<file path="src/rtl/sum_normalize_round59_if.sv">
// Handshake and data bundle for the sum normalize/round stage.
// Input side: in_valid/in_ready with sum_in/exp_in.
// Output side: out_valid/out_ready with mantissa, exponent and flags.
// Optional NORM_INEXACT_EN adds inexact_out.
interface sum_normalize_round59_if #(
    parameter int SUM_W  = 59,
    parameter int MANT_W = 27,
    parameter int EXP_W  = 10
);
    logic              in_valid;
    logic              in_ready;
    logic [SUM_W-1:0]  sum_in;
    logic [EXP_W-1:0]  exp_in;
    logic              out_valid;
    logic              out_ready;
    logic [MANT_W-1:0] mant_out;
    logic [EXP_W-1:0]  exp_out;
    logic              zero_out;
    logic              ovf_out;
    logic              unf_out;
`ifdef NORM_INEXACT_EN
    logic              inexact_out;
`endif

    // Producer/consumer side (the environment around the stage)
    modport master (
        output in_valid, sum_in, exp_in, out_ready,
        input  in_ready, out_valid, mant_out, exp_out, zero_out, ovf_out, unf_out
`ifdef NORM_INEXACT_EN
        , input inexact_out
`endif
    );

    // Stage side
    modport slave (
        input  in_valid, sum_in, exp_in, out_ready,
        output in_ready, out_valid, mant_out, exp_out, zero_out, ovf_out, unf_out
`ifdef NORM_INEXACT_EN
        , output inexact_out
`endif
    );
endinterface

</file>
<file path="src/rtl/sum_normalize_round59.sv">
// Two-stage normalize-and-round stage following the unsigned sum adder.
// S1 registers the sum, exponent, leading-zero count and zero flag.
// S2 left-justifies, rounds to nearest-even, adjusts the exponent and flags
// range overflow/underflow. Full-throughput valid/ready on both sides.
// Optional macro NORM_INEXACT_EN adds the inexact_out flag.
module sum_normalize_round59 #(
    parameter int SUM_W  = 59,
    parameter int MANT_W = 27,
    parameter int EXP_W  = 10
) (
    input logic                    clk,
    input logic                    reset,
    sum_normalize_round59_if.slave bus
);
    localparam int LZC_W = $clog2(SUM_W);
    localparam int EW2   = EXP_W + 2;
    localparam int RB_W  = SUM_W - MANT_W - 1;
    localparam logic signed [EW2-1:0] EMAX = EW2'(2**(EXP_W-1) - 1);
    localparam logic signed [EW2-1:0] EMIN = EW2'(-(2**(EXP_W-1)));

    logic              s1_en, s2_en;

    logic              s1_valid_q;
    logic [SUM_W-1:0]  s1_sum_q;
    logic [EXP_W-1:0]  s1_exp_q;
    logic [LZC_W-1:0]  s1_lzc_q;
    logic              s1_zero_q;
    logic [LZC_W-1:0]  lzc_d;

    logic              out_valid_q;
    logic [MANT_W-1:0] mant_q, mant_d;
    logic [EXP_W-1:0]  exp_q, exp_d;
    logic              zero_q, ovf_q, unf_q;
    logic              ovf_d, unf_d;

    logic [SUM_W-1:0]  sh;
    logic [MANT_W-1:0] m;
    logic              g, s, rnd, carry;
    logic [MANT_W:0]   m_inc;
    logic [EW2-1:0]    e_w;

    assign s2_en        = ~out_valid_q | bus.out_ready;
    assign s1_en        = ~s1_valid_q | s2_en;
    assign bus.in_ready = s1_en;

    // Leading-zero count: the highest set bit wins (last assignment)
    always_comb begin
        lzc_d = '0;
        for (int unsigned i = 0; i < SUM_W; i++) begin
            if (bus.sum_in[i]) lzc_d = LZC_W'(SUM_W - 1 - i);
        end
    end

    // Stage 1 capture
    always_ff @(posedge clk) begin
        if (reset) begin
            s1_valid_q <= 1'b0;
            s1_sum_q   <= '0;
            s1_exp_q   <= '0;
            s1_lzc_q   <= '0;
            s1_zero_q  <= 1'b0;
        end else if (s1_en) begin
            s1_valid_q <= bus.in_valid;
            if (bus.in_valid) begin
                s1_sum_q  <= bus.sum_in;
                s1_exp_q  <= bus.exp_in;
                s1_lzc_q  <= lzc_d;
                s1_zero_q <= (bus.sum_in == '0);
            end
        end
    end

    // Normalize, round to nearest-even, adjust exponent and range flags
    always_comb begin
        sh    = s1_sum_q << s1_lzc_q;
        m     = sh[SUM_W-1 -: MANT_W];
        g     = sh[RB_W];
        s     = |sh[RB_W-1:0];
        rnd   = g & (s | m[0]);
        m_inc = {1'b0, m} + {{MANT_W{1'b0}}, rnd};
        carry = m_inc[MANT_W];
        e_w   = {{2{s1_exp_q[EXP_W-1]}}, s1_exp_q} + EW2'(SUM_W - MANT_W)
                - EW2'(s1_lzc_q) + EW2'(carry);
        mant_d = carry ? {1'b1, {(MANT_W-1){1'b0}}} : m_inc[MANT_W-1:0];
        exp_d  = e_w[EXP_W-1:0];
        ovf_d  = $signed(e_w) > EMAX;
        unf_d  = $signed(e_w) < EMIN;
        if (s1_zero_q) begin
            mant_d = '0;
            exp_d  = '0;
            ovf_d  = 1'b0;
            unf_d  = 1'b0;
        end
    end

    // Stage 2 output registers, held while the consumer stalls
    always_ff @(posedge clk) begin
        if (reset) begin
            out_valid_q <= 1'b0;
            mant_q      <= '0;
            exp_q       <= '0;
            zero_q      <= 1'b0;
            ovf_q       <= 1'b0;
            unf_q       <= 1'b0;
        end else if (s2_en) begin
            out_valid_q <= s1_valid_q;
            if (s1_valid_q) begin
                mant_q <= mant_d;
                exp_q  <= exp_d;
                zero_q <= s1_zero_q;
                ovf_q  <= ovf_d;
                unf_q  <= unf_d;
            end
        end
    end

    assign bus.out_valid = out_valid_q;
    assign bus.mant_out  = mant_q;
    assign bus.exp_out   = exp_q;
    assign bus.zero_out  = zero_q;
    assign bus.ovf_out   = ovf_q;
    assign bus.unf_out   = unf_q;

`ifdef NORM_INEXACT_EN
    logic inexact_q;

    // Inexact flag travels with the mantissa; g and s are both 0 for zero input
    always_ff @(posedge clk) begin
        if (reset) begin
            inexact_q <= 1'b0;
        end else if (s2_en && s1_valid_q) begin
            inexact_q <= g | s;
        end
    end

    assign bus.inexact_out = inexact_q;
`endif
endmodule
</file>
<file path="src/flat_wrapper.sv">
// flat-port wrapper written by rule: the top's interface ports become plain ports
module sum_normalize_round59_flat 
#(
    parameter int SUM_W  = 59,
    parameter int MANT_W = 27,
    parameter int EXP_W  = 10
)
  (clk, reset, bus_in_valid, bus_sum_in, bus_exp_in, bus_out_ready, bus_in_ready, bus_out_valid, bus_mant_out, bus_exp_out, bus_zero_out, bus_ovf_out, bus_unf_out);
  sum_normalize_round59_if #(.SUM_W(SUM_W), .MANT_W(MANT_W), .EXP_W(EXP_W)) bus_i ();
  input logic clk;
  input logic reset;
  input wire logic [$bits(bus_i.in_valid)-1:0] bus_in_valid;
  input wire logic [$bits(bus_i.sum_in)-1:0] bus_sum_in;
  input wire logic [$bits(bus_i.exp_in)-1:0] bus_exp_in;
  input wire logic [$bits(bus_i.out_ready)-1:0] bus_out_ready;
  output wire logic [$bits(bus_i.in_ready)-1:0] bus_in_ready;
  output wire logic [$bits(bus_i.out_valid)-1:0] bus_out_valid;
  output wire logic [$bits(bus_i.mant_out)-1:0] bus_mant_out;
  output wire logic [$bits(bus_i.exp_out)-1:0] bus_exp_out;
  output wire logic [$bits(bus_i.zero_out)-1:0] bus_zero_out;
  output wire logic [$bits(bus_i.ovf_out)-1:0] bus_ovf_out;
  output wire logic [$bits(bus_i.unf_out)-1:0] bus_unf_out;
  assign bus_i.in_valid = bus_in_valid;
  assign bus_i.sum_in = bus_sum_in;
  assign bus_i.exp_in = bus_exp_in;
  assign bus_i.out_ready = bus_out_ready;
  assign bus_in_ready = bus_i.in_ready;
  assign bus_out_valid = bus_i.out_valid;
  assign bus_mant_out = bus_i.mant_out;
  assign bus_exp_out = bus_i.exp_out;
  assign bus_zero_out = bus_i.zero_out;
  assign bus_ovf_out = bus_i.ovf_out;
  assign bus_unf_out = bus_i.unf_out;
  sum_normalize_round59 #(.SUM_W(SUM_W), .MANT_W(MANT_W), .EXP_W(EXP_W)) u_core (.clk(clk), .reset(reset), .bus(bus_i));
endmodule
</file>
<file path="config.mk">
export PLATFORM = asap7
export DESIGN_NAME = sum_normalize_round59_flat
export DESIGN_NICKNAME = d
export VERILOG_FILES = /design/src/rtl/sum_normalize_round59_if.sv /design/src/rtl/sum_normalize_round59.sv /design/src/flat_wrapper.sv
export SDC_FILE = /design/constraint.sdc
export NUM_CORES = 1
export LEC_CHECK = 0
export ABC_AREA = 1
export ABC_CLOCK_PERIOD_IN_PS = 1070
export BUFFER_PORTS_ARGS = -buffer_cell BUFx2_ASAP7_75t_R
export CAP_MARGIN = 20
export CORE_ASPECT_RATIO = 1.4
export CORE_MARGIN = 1
export CORE_UTILIZATION = 55
export CORNER = WC
export CTS_CLUSTER_SIZE = 40
export DETAILED_ROUTE_END_ITERATION = 10
export PLACE_DENSITY = 0.9
export RECOVER_POWER = 25
export SYNTH_ARGS = -nofsm -noshare
export SYNTH_HDL_FRONTEND = slang
export SYNTH_SLANG_ARGS = --single-unit
</file>
<file path="constraint.sdc">
# times in ps, capacitances in fF
create_clock -name clk -period 1070 [get_ports clk]
set_input_delay 160.5 -clock clk [delete_from_list [all_inputs] [get_ports clk]]
set_output_delay 160.5 -clock clk [all_outputs]
set_load 1 [all_outputs]
</file>
## Yosys cells after proc, flatten, opt, wreduce, memory -nomap -nowiden

Index checks and enable logic that the tools add are counted.

- Register bits: 118
- Input bits: 73
- Output and inout bits: 42
- Logic and storage cells: 92

- $add $sub $neg: 4
- Order comparisons: 2
- Shift operators: 1
- Muxes and demuxes: 64
- Bitwise logic cells: 6
- Reduce and logical (&&, ||, !) cells: 4

Operators by type and width:

| cell | number |
|---|---|
| 6-bit 2-to-1 mux | 59 |
| 59-bit logical NOT | 1 |
| 59-bit by 6-bit << shifter with 59-bit output | 1 |
| 27-bit 2-to-1 mux | 2 |
| 31-bit OR reduction | 1 |
| 27-bit by 1-bit adder with 28-bit output | 1 |
| 12-bit by 1-bit adder with 12-bit output | 1 |
| 12-bit by 10-bit > comparator with 1-bit output, second input constant | 1 |
| 12-bit by 10-bit less-than comparator with 1-bit output, second input constant | 1 |
| 12-bit by 6-bit subtractor with 12-bit output | 1 |
| 10-bit by 7-bit adder with 11-bit output, second input constant | 1 |
| 10-bit 2-to-1 mux | 1 |
| 2-bit AND reduction | 2 |
| 1-bit bitwise OR | 3 |
| 1-bit 2-to-1 mux | 2 |
| 1-bit inverter | 2 |
| 1-bit AND | 1 |

## Depth between registers and ports, before layout

Gate-level depths: netlist of the first run.

- Depth in word-level cells: 59
- Mapped depth: 30
- Mapped depth without buffers: 29

## Worst setup path before layout of the first run

No wires, ideal clock.

- Kind: register to register
- Start: register u_core.s1_lzc_q[0]
- End: register u_core.ovf_q (netlist: u_core.bus.ovf_out)
- Library setup time: 28.1 ps
- Arrival time: 1027.9 ps
- Data required time: 1041.9 ps
- Setup slack: 14.0 ps
- Stages on the path, launching flop included: 30
- Path buffers: 1
- Period minus slack after synthesis: 1056.0 ps
- Cell sequence: DFFHQNx1 -> BUFx3 -> AND2x2 -> AO21x1 -> AND2x2 -> AOI21x1 -> NOR2x1 -> AO21x1 -> AND2x2 -> AOI21x1 -> NOR2x1 -> OA22x2 -> AND4x1 -> AOI21x1 -> AND2x4 -> AND4x2 -> NAND3x2 -> NOR2x2 -> AND2x4 -> NAND2x1 -> OAI21x1 -> AOI21x1 -> INVx1 -> AO21x1 -> NAND2x1 -> OAI21x1 -> FAx1 -> INVx1 -> AO32x1 -> AND2x2

- Longest elaborated chain between the ends: 8
- Elaborated cells between the ends (all ways): 9
- Those cells by class: add/sub: 3; order compare: 1; shift: 1; mux: 1; bitwise: 2; reduce/logical: 1

RTL lines:

| what | line | text |
|---|---|---|
| start: declaration | sum_normalize_round59.sv:26 | `logic [LZC_W-1:0] s1_lzc_q;` |
| start signal: assignment | sum_normalize_round59.sv:67 | `s1_lzc_q <= lzc_d;` |
| 59-bit by 6-bit << shifter with 59-bit output | sum_normalize_round59.sv:75 | `sh = s1_sum_q << s1_lzc_q;` |
| 31-bit OR reduction | sum_normalize_round59.sv:78 | `s = \|sh[RB_W-1:0];` |
| 1-bit bitwise OR | sum_normalize_round59.sv:79 | `rnd = g & (s \| m[0]);` |
| 1-bit AND | sum_normalize_round59.sv:79 |  |
| 27-bit by 1-bit adder with 28-bit output | sum_normalize_round59.sv:80 | `m_inc = {1'b0, m} + {{MANT_W{1'b0}}, rnd};` |
| 12-bit by 1-bit adder with 12-bit output (*) | sum_normalize_round59.sv:83 | `- EW2'(s1_lzc_q) + EW2'(carry);` |
| 12-bit by 10-bit > comparator with 1-bit output (*) | sum_normalize_round59.sv:86 | `ovf_d = $signed(e_w) > EMAX;` |
| 1-bit 2-to-1 mux (*) | sum_normalize_round59.sv:88 | `if (s1_zero_q) begin` |
| end signal: assignment | sum_normalize_round59.sv:111 | `ovf_q <= ovf_d;` |
| end: declaration | sum_normalize_round59.sv:33 | `logic zero_q, ovf_q, unf_q;` |

Every way passes the cells marked *; elsewhere a longest branch is shown, timed or not.
A chain may end at the register's enable or synchronous reset.

## Final worst setup path of the first run

Ends and elaborated chain as after synthesis.

==> metrics.log, run 1 <==
[metrics] result of the run: finished with violations
[metrics] violations in the final reports: setup timing
[metrics] syn_area_per_cell: 0.104 µm²
[metrics] Detail Route M3 WL: 1760 µm
[metrics] routed wl M4: 272 µm
[metrics] Critical Path Source Type: flip-flop
[metrics] top routing layer in use: M5
[metrics] Final Hold Violating Endpoints: 0
[metrics] cell type with the highest occurrence count on the critical path: AO21x1
[metrics] slew at the pin closest to its max-slew limit: 264 ps
[metrics] Slew Limit Fails: 0
[metrics] category of the worst setup path capture point: flip-flop
[metrics] internal portion of total power: 0.000260 W
[metrics] type of the most critical hold path: in2reg
[metrics] nets: 1699
[metrics] Num Clock Sinks: about 120
[metrics] # Max-Cap Violations: 0
[metrics] maximum number of pins on one net before global-route repair: 62
[metrics] ratio of final minimum period to clock period: 101%
[metrics] overall die width: roughly 16 µm
[metrics] vertical die dimension: 22.1 µm
[metrics] H-Tree Level Count: 4
[metrics] endpoints failing setup: 2
[metrics] Final Cell Area: between 150 and 200 µm²
[metrics] worst endpoint required time: 1173 ps
[metrics] total via count after detailed routing: roughly 13000
[metrics] DRT Pass-1 Iters: 4
[metrics] Netlist cell types: 40
[metrics] synthesized instance count: 1530
[metrics] Post-synth ARST share: 0%
[metrics] Antenna Diode Count: 0
[metrics] maximum resistive drop on vdd: around 830 µV
[metrics] Crit path largest cell delay: 117 ps
[metrics] clock share of power: between 30% and 40%
[metrics] total half-perimeter wirelength after legalization and detailed placement: 2600 µm
[metrics] count of antenna-violating nets left after detailed routing: 0
[metrics] post-route total power: 0.000374 W
[metrics] aggregate negative setup slack: -22.4 ps
[metrics] most numerous cell types in the synthesized netlist: 287 x AO21x1, 186 x INVx1, 167 x AND2x2, 140 x NOR2x1, 130 x AOI21x1
[metrics] area growth from synthesis to layout: 10.8%
[metrics] global-route usage over all layers: between 10 and 15%
[metrics] area of the core: 286 µm²
[metrics] wire length of the first global-routing pass: 5350 µm
[metrics] clock transition time at the flip-flop clock pins of the worst setup and hold paths: 22 ps
[metrics] Die Area: 362 µm²
[metrics] number of fill cells in the layout: 1421
[metrics] total net switching power: approximately 0.00011 W
[metrics] RSZ-0062 raised after global routing: yes
[metrics] share of post-route cells with drive strength above 1: 32.7%
[metrics] Synth Net Count: ~1600
[metrics] most numerous cell in the Yosys netlist: AO21x1
[metrics] clock latency on the worst-skew pair: 127 ps
[metrics] total of warnings raised by yosys: 1
[metrics] clock tree from TritonCTS: built
[metrics] post-layout worst setup margin: -14.9 ps
[metrics] Rel. slew slack: 17.6%
[metrics] Wirelength per Cell: 1.82 µm
[metrics] Boundary Pins: 115
[metrics] leakage dissipation: 2260 nW
[metrics] top cell type's share of synthesized area: 21.6%
[metrics] detailed-route wire length: 3250 µm
[metrics] fraction of power spent switching nets: 29.8%
[metrics] fraction of the yosys area taken by sequential cells: 21.6%
[metrics] vias per cell: 7.12
[metrics] clock buffers created by TritonCTS: 17
[metrics] portion of total power attributed to combinational logic: between 30% and 40%
[metrics] post-synthesis sequential element count: 118
[metrics] placed inst area: 170 µm²
[metrics] pwr/cell area: 2120 nW/µm²
[metrics] final weighted congestion of routability-driven global placement: 0.564
[metrics] final critical delay including setup and external delays: roughly 1100 ps
[metrics] top cells by area, synth: DFFHQNx1 22%, AO21x1 16%, AOI21x1 9.5%
[metrics] most frequently used flop master after synthesis: DFFHQNx1
[metrics] count of input and output buffers: 114
[metrics] Final Hold Slack: 71.3 ps
[metrics] Peak Freq: a little over 900 MHz
[metrics] slowest cell on the critical path: DFFHQNx2
[metrics] Post-CTS Hold Buffers: 0
[metrics] M2 layer wirelength in the final routing: 1110 µm
[metrics] buffers from clock root to sink, at most: 2
[metrics] clock tree root buffer cell: BUFx4
[metrics] First DRT Iteration DRCs: 248
[metrics] cell accounting for the most synthesized area: DFFHQNx1
[metrics] post-synthesis cell area: 159 µm²
[metrics] sequential fraction of design power: 31.2%
[metrics] overall overflow remaining after global route: 0
[metrics] count of standard-cell rows: 74
[metrics] worst endpoint data arrival time: approximately 1200 ps
[metrics] clock skew after layout: 7.88 ps
[metrics] critical path class: reg2reg
[metrics] maximum net fanout on the critical path: 22
[metrics] starting utilization of the core area: 55.7%
[metrics] remaining design rule violation count: 0
[metrics] number of global-route vias before repair: 11791
registers in the layout (all words and copies together) (netlist names):
name / count
u_core.bus.zero_out: 1
u_core.s1_zero_q: 1
u_core.s1_exp_q: 10
u_core.s1_lzc_q: 6
u_core.s1_valid_q: 1
u_core.bus.mant_out: 27
u_core.bus.ovf_out: 1
u_core.bus.out_valid: 1
u_core.s1_sum_q: 59
u_core.bus.exp_out: 10
u_core.bus.unf_out: 1
per-layer routing:
metal	vias up	GRT usage (%)
M7	-	0
M2	6684	22.6
M6	0	0
M4	98	2.63
M1	5266	-
M5	0	3.26
M3	665	24.6
repair_timing:
item	CTS	global route
setup buffers	0	0
pin swaps	0	1
cloned	0	1
setup endpoints to repair	1	3
gates resized for setup	1	5
worst max-delay path: cells and delay by family, from the launching register on:
kind	cells	cell delay, ps
and+or+nand+nor	13	370
AOI/OAI and AO/OA	11	340
buffers and inverters	4	150
DFF	1	117
adders and majority gates	1	81
power by group through the flow:
stage | clock [W] | sequential [W] | combinational [W]
after floorplan | 0 | 0.000119 | 0.0000992
after global placement | 0 | 0.000120 | 0.000119
after detailed placement | 0 | 0.000120 | 0.000120
after CTS | 0.000136 | 0.000117 | 0.000121
after global routing | 0.000140 | 0.000117 | 0.000127
final | 0.000136 | 0.000117 | 0.000122
metrics by stage:
stage | util [%] | cells | worst slack [ps]
6_report | 61.7 | 1786 | -14.9
5_1_grt | 61.7 | 1786 | -49.2
4_1_cts | 61.6 | 1785 | -1.15
3_5_place_dp | 59.4 | 1753 | 5.13
3_3_place_gp | 59.4 | 1753 | 17.1
2_1_floorplan | - | 1530 | 14.0
final cells by class:
class | count | area, µm² | share of cell area, %
clock buffer | 26 | 5.66 | 3.21
timing repair buffer | 186 | 14.6 | 8.28
sequential | 118 | 34.5 | 19.6
clock inverter | 6 | 0.525 | 0.298
inverter | 188 | 8.43 | 4.78
tap | 148 | 4.32 | 2.45
multi-input combinational | 1114 | 108 | 61.4
placed cells by master, fill, tap and decap left out, types with 77 or more instances in the layout:
| cell type | n |
|---|---|
| AO21x1 | 287 |
| INVx1 | 179 |
| BUFx2 | 172 |
| AND2x2 | 166 |
| NOR2x1 | 140 |
| AOI21x1 | 130 |
| DFFHQNx1 | 113 |
| NAND2x1 | 98 |
| OA21x2 | 77 |
worst paths after layout:
path / start / to / slack [ps] / cells past startpoint
setup / recovery: u_core.s1_lzc_q[0] / u_core.bus.ovf_out / -15 / 29
hold / removal: bus_exp_in[8] / u_core.s1_exp_q[8] / 71 / 2
setup reg to reg: u_core.s1_lzc_q[0] / u_core.bus.ovf_out / -15 / 29
hold reg to reg: u_core.s1_sum_q[27] / u_core.s1_sum_q[27] / 82 / 1
cells by family (layout without fill, tap and decap cells):
| logic type | Yosys count | after routing | share of synthesized area (%) |
|---|---|---|---|
| compound gates | 574 | 574 | 36.3 |
| simple gates | 521 | 521 | 29.8 |
| buf+inv | 298 | 406 | 10.4 |
| flops | 118 | 118 | 21.6 |
| xor+xnor | 18 | 18 | 1.81 |
| fa+ha+maj | 1 | 1 | 0.128 |
Note: power is estimated with default switching activity, not from simulation.
==> run 2, diff against run 1 <==
Settings changed: CORE_ASPECT_RATIO 1.4 to 2.
==> metrics.log, run 2 (synthesis results as in run 1) <==
[metrics] endpoints failing setup: 3 (+1)
[metrics] remaining design rule violation count: 0 (unchanged)
[metrics] number of non-filler instances in the completed layout: 1834 (+2.7%)
[metrics] total net switching power: 0.000117 W (+5.1%)
[metrics] starting utilization of the core area: 55.9% (+0.21 points)
[metrics] count of standard-cell rows: 88 (+19%)
[metrics] portion of total power attributed to combinational logic: 30.9% (-1.6 points)
[metrics] placed cells: 1785 (+1.8%)
[metrics] clock share of power: 40.2% (+3.9 points)
[metrics] Final Hold Slack: 82.6 ps (+11.3 ps)
[metrics] category of the worst setup path capture point: flip-flop
[metrics] Critical Path Source Type: flip-flop
[metrics] commonest non-fill, non-tap cells in the layout: 287 x AO21x1, 182 x BUFx2, 179 x INVx1, 164 x AND2x2, 140 x NOR2x1
[metrics] cell type with the highest occurrence count on the critical path: AO21x1
[metrics] GRT Max-Usage Layer: M3
[metrics] total via count after detailed routing: 13141 (+3.4%)
[metrics] sequential fraction of design power: 28.9% (-2.3 points)
[metrics] worst hold endpoint: u_core.s1_sum_q[6]
[metrics] result of the run: finished with violations
[metrics] clock transition time at the flip-flop clock pins of the worst setup and hold paths: 17 ps (-5 ps)
[metrics] Die Area: 365 µm² (+0.87%)
[metrics] nets: 1720 (+1.2%)
[metrics] Wirelength per Cell: 1.95 µm (+7.1%)
[metrics] detailed-route wire length: 3580 µm (+10%)
[metrics] Crit path largest cell delay: 99 ps (-18 ps)
[metrics] ratio of final minimum period to clock period: 102% (+0.74 points)
[metrics] count of antenna-violating nets left after detailed routing: 0 (unchanged)
[metrics] final weighted congestion of routability-driven global placement: 0.637 (+13%)
[metrics] flip-flop count of the largest register after layout: 59 (unchanged)
[metrics] number of global-route vias before repair: 12569 (+6.6%)
[metrics] clock skew after layout: 12.4 ps (+4.56 ps)
[metrics] M3 Use GR: 28.8% (+4.2 points)
[metrics] cell depth of the worst hold path: 1 (-1)
[metrics] clock tree root buffer cell: BUFx8
[metrics] share of post-route cells with drive strength above 1: 33.6% (+0.87 points)
[metrics] Num Clock Sinks: 118 (unchanged)
[metrics] FF-to-FF path depth: 30 (+3.4%)
[metrics] critical path class: reg2reg
[metrics] Worst R2R Start: u_core.s1_lzc_q[0]
[metrics] pwr/cell area: 2240 nW/µm² (+5.7%)
[metrics] M4 capacity usage during global routing: 2.39% (-0.24 points)
[metrics] overall die width: 14.0 µm (-14%)
[metrics] vertical die dimension: 26.1 µm (+18%)
[metrics] post-layout worst setup margin: -22.8 ps (-7.91 ps)
[metrics] total half-perimeter wirelength after legalization and detailed placement: 2790 µm (+7.4%)
[metrics] # Max-Cap Violations: 0 (unchanged)
[metrics] First DRT Iteration DRCs: 185 (-25%)
[metrics] RSZ-0062 raised after global routing: yes
[metrics] global-route usage over all layers: 11.9% (+0.92 points)
[metrics] fraction of power spent switching nets: 28.9% (-0.93 points)
[metrics] internal portion of total power: 0.000286 W (+10%)
[metrics] Post-CTS Hold Buffers: 0 (unchanged)
[metrics] register containing the most flip-flops in the final layout: u_core.s1_sum_q
[metrics] overall overflow remaining after global route: 0 (unchanged)
[metrics] most common cell after layout, fill and taps aside: AO21x1
[metrics] Reg2Reg Capture Point: u_core.bus.ovf_out
[metrics] wire length of the first global-routing pass: 5690 µm (+6.4%)
[metrics] slew at the pin closest to its max-slew limit: 279 ps (+15.5 ps)
[metrics] minimum setup slack among reg-to-reg paths: -23 ps (-8 ps)
[metrics] clock buffers created by TritonCTS: 17 (unchanged)
[metrics] Peak Freq: 915 MHz (-0.72%)
[metrics] worst endpoint data arrival time: 1182 ps (-6 ps)
[metrics] M2 Resource Use GR: 20.2% (-2.4 points)
[metrics] maximum resistive drop on vdd: 985 µV (+19%)
[metrics] clock tree from TritonCTS: built
[metrics] final critical delay including setup and external delays: 1093 ps (+7.91 ps)
[metrics] number of fill cells in the layout: 1347 (-5.2%)
[metrics] type of the most critical hold path: reg2reg
[metrics] violations in the final reports: setup timing
[metrics] count of input and output buffers: 114 (unchanged)
[metrics] launch point of the worst hold path: u_core.s1_sum_q[6]
[metrics] Rel. slew slack: 12.8% (-4.8 points)
[metrics] clock latency on the worst-skew pair: 117 ps (-10 ps)
[metrics] Antenna Diode Count: 0 (unchanged)
[metrics] vias per cell: 7.17 (+0.66%)
[metrics] maximum number of pins on one net before global-route repair: 64 (+3.2%)
[metrics] DRT Pass-1 Iters: 4 (unchanged)
[metrics] H-Tree Level Count: 4 (unchanged)
[metrics] worst endpoint required time: 1159 ps (-14 ps)
[metrics] maximum net fanout on the critical path: 5 (-77%)
[metrics] Final Hold Violating Endpoints: 0 (unchanged)
[metrics] post-route total power: 0.000406 W (+8.5%)
[metrics] Slew Limit Fails: 0 (unchanged)
[metrics] area of the core: 285 µm² (-0.38%)
[metrics] buffers from clock root to sink, at most: 2 (unchanged)
[metrics] slowest cell on the critical path: DFFHQNx2
[metrics] worst setup slack before clock tree synthesis: -8.83 ps (-14.0 ps)
[metrics] area growth from synthesis to layout: 13.8%
[metrics] Boundary Pins: 115 (unchanged)
[metrics] leakage dissipation: 2360 nW (+4.5%)
==> run 2: stage by stage <==
stage	cell area (µm²)	utilization [%]	TNS, ps
after floorplan	159	-	0
after global placement	171	60.0	0
after detailed placement	171	60.0	-9.85
after CTS	180	63.3	-1.68
after global routing	181	63.5	-123
final	181	63.5	-38.1
==> run 2: layout make-up <==
type	instances	area (µm²)	area share, %
Sequential cell	118	34.5	19.1
Clock inverter	4	0.321	0.177
Tap cell	176	5.13	2.84
Timing Repair Buffer	207	16.8	9.30
Multi-Input combinational cell	1114	108	59.9
Inverter	188	8.49	4.69
Clock buffer	27	7.25	4.00
==> run 2: worst max path at each step <==
stage / startpoint / end
detailed placement: u_core.s1_lzc_q[0] / u_core.bus.ovf_out
global route: u_core.s1_lzc_q[0] / u_core.bus.ovf_out
finish: u_core.s1_lzc_q[0] / u_core.bus.ovf_out
floorplan: u_core.s1_lzc_q[0] / u_core.bus.ovf_out
CTS: u_core.s1_lzc_q[0] / u_core.bus.ovf_out
global placement: u_core.s1_lzc_q[0] / u_core.bus.ovf_out
==> run 2: power by group through the flow <==
stage,clock [W],sequential [W],combinational (W)
after floorplan,0,0.000119,0.0000992
after global placement,0,0.000119,0.000119
after detailed placement,0,0.000120,0.000121
after CTS,0.000163,0.000117,0.000123
after global routing,0.000168,0.000118,0.000130
final,0.000163,0.000117,0.000125
==> run 2: repair_timing <==
item | in CTS | in global routing
hold endpoints to repair | 0 | 0
setup buffers | 10 | 5
setup endpoints to repair | 2 | 3
gates resized for setup | 14 | 5
gates cloned | 3 | 0
==> run 2: worst max-delay path: cells and delay by family, from the launching register on <==
| family | cells | cell delay, ps |
|---|---|---|
| adders and majority gates | 1 | 83 |
| buffers and inverters | 4 | 121 |
| DFF | 1 | 99 |
| and+or+nand+nor | 13 | 354 |
| AOI/OAI and AO/OA | 12 | 403 |
==> run 2: layer usage <==
| layer | vias to the layer above | wire length (µm) |
|---|---|---|
| M7 | - | 0 |
| M6 | 0 | 0 |
| M5 | 0 | 221 |
| M4 | 139 | 227 |
| M3 | 679 | 2060 |
| M2 | 7016 | 1070 |
| M1 | 5307 | - |
==> run 3, diff against run 2 <==
Settings changed: ABC_AREA 1 to not set, CORE_MARGIN 1 to not set.
==> metrics.log, run 3 <==
[metrics] total of warnings raised by yosys: 1 (unchanged)
[metrics] clock latency on the worst-skew pair: 118 ps (about the same)
[metrics] flip-flop count of the largest register after layout: 59 (unchanged)
[metrics] First DRT Iteration DRCs: 361 (+95%)
[metrics] most frequently used flop master after synthesis: DFFHQNx1
[metrics] leakage dissipation: 2420 nW (+2.7%)
[metrics] portion of total power attributed to combinational logic: 29.1% (-1.8 points)
[metrics] result of the run: complete, no violations
[metrics] M2 layer wirelength in the final routing: 1170 µm (+9.1%)
[metrics] vias per cell: 8.32 (+16%)
[metrics] vertical die dimension: 26.6 µm (+2.2%)
[metrics] clock tree root buffer cell: BUFx8
[metrics] minimum setup slack among reg-to-reg paths: 5 ps (+28 ps)
[metrics] category of the worst setup path capture point: flip-flop
[metrics] worst-path cell chain: BUFx6f -> BUFx12f -> NAND2x2 -> OA211x2 -> OR3x1 -> AND3x2 -> OA21x2 -> OR3x1 -> AND5x1 -> AND4x2 -> AND4x2 -> OA211x2 -> OR3x1 -> OR2x2 -> AO22x1 -> OA21x2 -> FAx1 -> OR4x1 -> OA21x2 -> NOR2x1
[metrics] number of fill cells in the layout: 1399 (+3.9%)
[metrics] Critical Path Source Type: flip-flop
[metrics] pwr/cell area: 2330 nW/µm² (+4.0%)
[metrics] endpoints failing setup: 0 (-3)
[metrics] overall overflow remaining after global route: 0 (unchanged)
[metrics] worst path buffer plus inverter count: 2 (-2)
[metrics] type of the most critical hold path: in2reg
[metrics] most numerous cell types in the synthesized netlist: 173 x OA211x2, 170 x BUFx2, 162 x AO21x1, 147 x INVx1, 118 x DFFHQNx1
[metrics] register containing the most flip-flops in the final layout: u_core.s1_sum_q
[metrics] Peak Freq: 939 MHz (+2.6%)
[metrics] ratio of final minimum period to clock period: 99.5% (-2.6 points)
[metrics] Wirelength per Cell: 2.41 µm (+23%)
[metrics] Num Clock Sinks: 118 (unchanged)
[metrics] final weighted congestion of routability-driven global placement: 0.676 (+6.1%)
[metrics] clock tree from TritonCTS: built
[metrics] critical path class: reg2reg
[metrics] share of post-route cells with drive strength above 1: 46.9% (+13 points)
[metrics] post-synthesis cell area: 167 µm² (+4.9%)
[metrics] sequential fraction of design power: 27.2% (-1.7 points)
[metrics] count of input and output buffers: 114 (unchanged)
[metrics] dominant delay contributor by cell family on the critical path: simple AND/OR/NAND/NOR gates
[metrics] total half-perimeter wirelength after legalization and detailed placement: 3200 µm (+15%)
[metrics] worst endpoint data arrival time: 1151 ps (-31 ps)
[metrics] detailed-route wire length: 4170 µm (+16%)
[metrics] maximum resistive drop on vdd: 1190 µV (+21%)
[metrics] maximum number of pins on one net before global-route repair: 78 (+22%)
[metrics] final critical delay including setup and external delays: 1065 ps (-28.0 ps)
[metrics] worst endpoint required time: 1157 ps (-3 ps)
[metrics] slew at the pin closest to its max-slew limit: 252 ps (-26.9 ps)
[metrics] placed cells: 1665 (-6.7%)
[metrics] Rel. slew slack: 21.2% (+8.4 points)
[metrics] number of non-filler instances in the completed layout: 1730 (-5.7%)
[metrics] clock transition time at the flip-flop clock pins of the worst setup and hold paths: 19 ps (about the same)
[metrics] H-Tree Level Count: 4 (unchanged)
[metrics] wire length of the first global-routing pass: 6160 µm (+8.3%)
[metrics] aggregate negative setup slack: 0 ps (+38.1 ps)
[metrics] buffers from clock root to sink, at most: 2 (unchanged)
[metrics] slowest cell on the critical path: DFFHQNx3
[metrics] syn_area_per_cell: 0.111 µm² (+6.9%)
[metrics] DRT Pass-1 Iters: 4 (unchanged)
[metrics] Netlist cell types: 45 (+13%)
[metrics] Crit path largest cell delay: 128 ps (+29 ps)
[metrics] top cells by area, synth: DFFHQNx1 21%, OA211x2 12%, AO21x1 8.5%
[metrics] Post-synth ARST share: 0% (unchanged)
[metrics] Final Hold Violating Endpoints: 0 (unchanged)
[metrics] nets: 1611 (-6.3%)
[metrics] Antenna Diode Count: 0 (unchanged)
[metrics] overall die width: 14.3 µm (+2.1%)
[metrics] count of standard-cell rows: 90 (+2.3%)
[metrics] total net switching power: 0.000119 W (+1.3%)
[metrics] cell accounting for the most synthesized area: DFFHQNx1
[metrics] count of antenna-violating nets left after detailed routing: 0 (unchanged)
[metrics] Boundary Pins: 115 (unchanged)
[metrics] total via count after detailed routing: 14395 (+9.5%)
[metrics] global-route usage over all layers: 12.4% (+0.46 points)
[metrics] clock share of power: 43.6% (+3.4 points)
[metrics] remaining design rule violation count: 0 (unchanged)
[metrics] top cell type's share of synthesized area: 20.6% (-1.0 points)
[metrics] fraction of the yosys area taken by sequential cells: 20.6% (-1.0 points)
[metrics] area growth from synthesis to layout: 10.5%
[metrics] Synth Net Count: 1576 (-1.7%)
[metrics] commonest non-fill, non-tap cells in the layout: 174 x BUFx2, 173 x OA211x2, 159 x AO21x1, 143 x INVx1, 114 x DFFHQNx1
[metrics] clock buffers created by TritonCTS: 17 (unchanged)
[metrics] most numerous cell in the Yosys netlist: OA211x2
[metrics] maximum net fanout on the critical path: 24 (+19)
[metrics] Slew Limit Fails: 0 (unchanged)
[metrics] internal portion of total power: 0.000309 W (+8.0%)
[metrics] starting utilization of the core area: 56.1% (+0.19 points)
[metrics] number of global-route vias before repair: 12730 (+1.3%)
[metrics] # Max-Cap Violations: 0 (unchanged)
[metrics] most common cell after layout, fill and taps aside: BUFx2
[metrics] clock skew after layout: 11.8 ps (-0.641 ps)
[metrics] routed wl M4: 378 µm (+67%)
[metrics] post-synthesis sequential element count: 118 (unchanged)
[metrics] Die Area: 381 µm² (+4.4%)
[metrics] fraction of power spent switching nets: 27.6% (-1.3 points)
[metrics] area of the core: 298 µm² (+4.6%)
[metrics] Detail Route M3 WL: 2300 µm (+12%)
[metrics] synthesized instance count: 1502 (-1.8%)
## run 3: cell count changes in the layout (fill, tap and decap cells not counted), moves of 33 or more
cell | before | now
AND2x2 | 164 | 72
AO21x1 | 287 | 159
AO22x1 | 4 | 63
AOI21x1 | 130 | 18
INVx1 | 179 | 143
NOR2x1 | 140 | 47
OA211x2 | 20 | 173
OA21x2 | 77 | 112
OR2x2 | 5 | 38
## run 3: power by group through the flow
stage | clock, W | combinational [W] | sequential, W
floorplan | 0 | 0.000103 | 0.000118
global placement | 0 | 0.000117 | 0.000119
detailed placement | 0 | 0.000118 | 0.000119
CTS | 0.000187 | 0.000119 | 0.000117
global route | 0.000191 | 0.000129 | 0.000117
finish | 0.000188 | 0.000125 | 0.000117
## run 3: worst reg2reg max path, delay by kind of cell, from the launching register on
family / cells / stage delay, ps
compound gates: 6 / 233
fa+ha+maj: 1 / 94
buf+inv: 2 / 83
flops: 1 / 128
simple gates: 11 / 498
## run 3: area by class of cell
class                           count  area [µm²]  share of cell area, %
Clock buffer                       26        8.09                   4.39
Tap cell                          180        5.25                   2.85
Multi-Input combinational cell   1047         112                   60.6
Clock inverter                      6        1.05                  0.569
Sequential cell                   118        34.5                   18.7
Inverter                          147        6.53                   3.54
Timing Repair Buffer              206        17.2                   9.34
## run 3: cells by family after synthesis
| logic type | after synthesis | share of synthesized area, % |
|---|---|---|
| compound gates | 611 | 41.0 |
| xor+xnor | 38 | 3.68 |
| simple gates | 397 | 21.6 |
| flops | 118 | 20.6 |
| buf+inv | 337 | 13.0 |
| fa+ha+maj | 1 | 0.122 |
## run 3: layer usage
metal | part of all wire (%) | vias up | track usage, %
M5 | 7.0 | 8 | 5.70
M4 | 9.1 | 237 | 2.58
M6 | 0.024 | 8 | 0.0822
M3 | 55 | 1165 | 29.2
M7 | 0.50 | - | 0.574
M1 | - | 5416 | -
M2 | 28 | 7561 | 21.8
## run 3: repair_timing
action | 4_1_cts | 5_1_grt
setup buffers | 0 | 29
hold buffers | 0 | 0
hold endpoints to repair | 0 | 0
resized for setup | 0 | 55
setup endpoints to repair | 0 | 3
## run 3: final timing paths
check                                             end             startpoint  cells past startpoint
worst max-delay path               u_core.bus.ovf_out     u_core.s1_lzc_q[1]                     20
worst min-delay path               u_core.s1_exp_q[9]          bus_exp_in[9]                      2
worst max register to register     u_core.bus.ovf_out     u_core.s1_lzc_q[1]                     20
worst min register to register  u_core.bus.exp_out[1]  u_core.bus.exp_out[1]                      3
## run 3: stage by stage
stage / utilization, % / setup WS, ps / total power [W] / instance area (µm²) / hold WS (ps)
5_1_grt: 61.9 / -14.1 / 0.000438 / 184 / 90.0
6_report: 61.9 / 5.24 / 0.000430 / 184 / 93.3
4_1_cts: 60.3 / 2.87 / 0.000423 / 180 / 91.4
2_1_floorplan: - / 35.3 / 0.000221 / 167 / 99.1
3_3_place_gp: 57.2 / 22.6 / 0.000236 / 171 / 96.3
3_5_place_dp: 57.2 / 10.3 / 0.000238 / 171 / 99.7
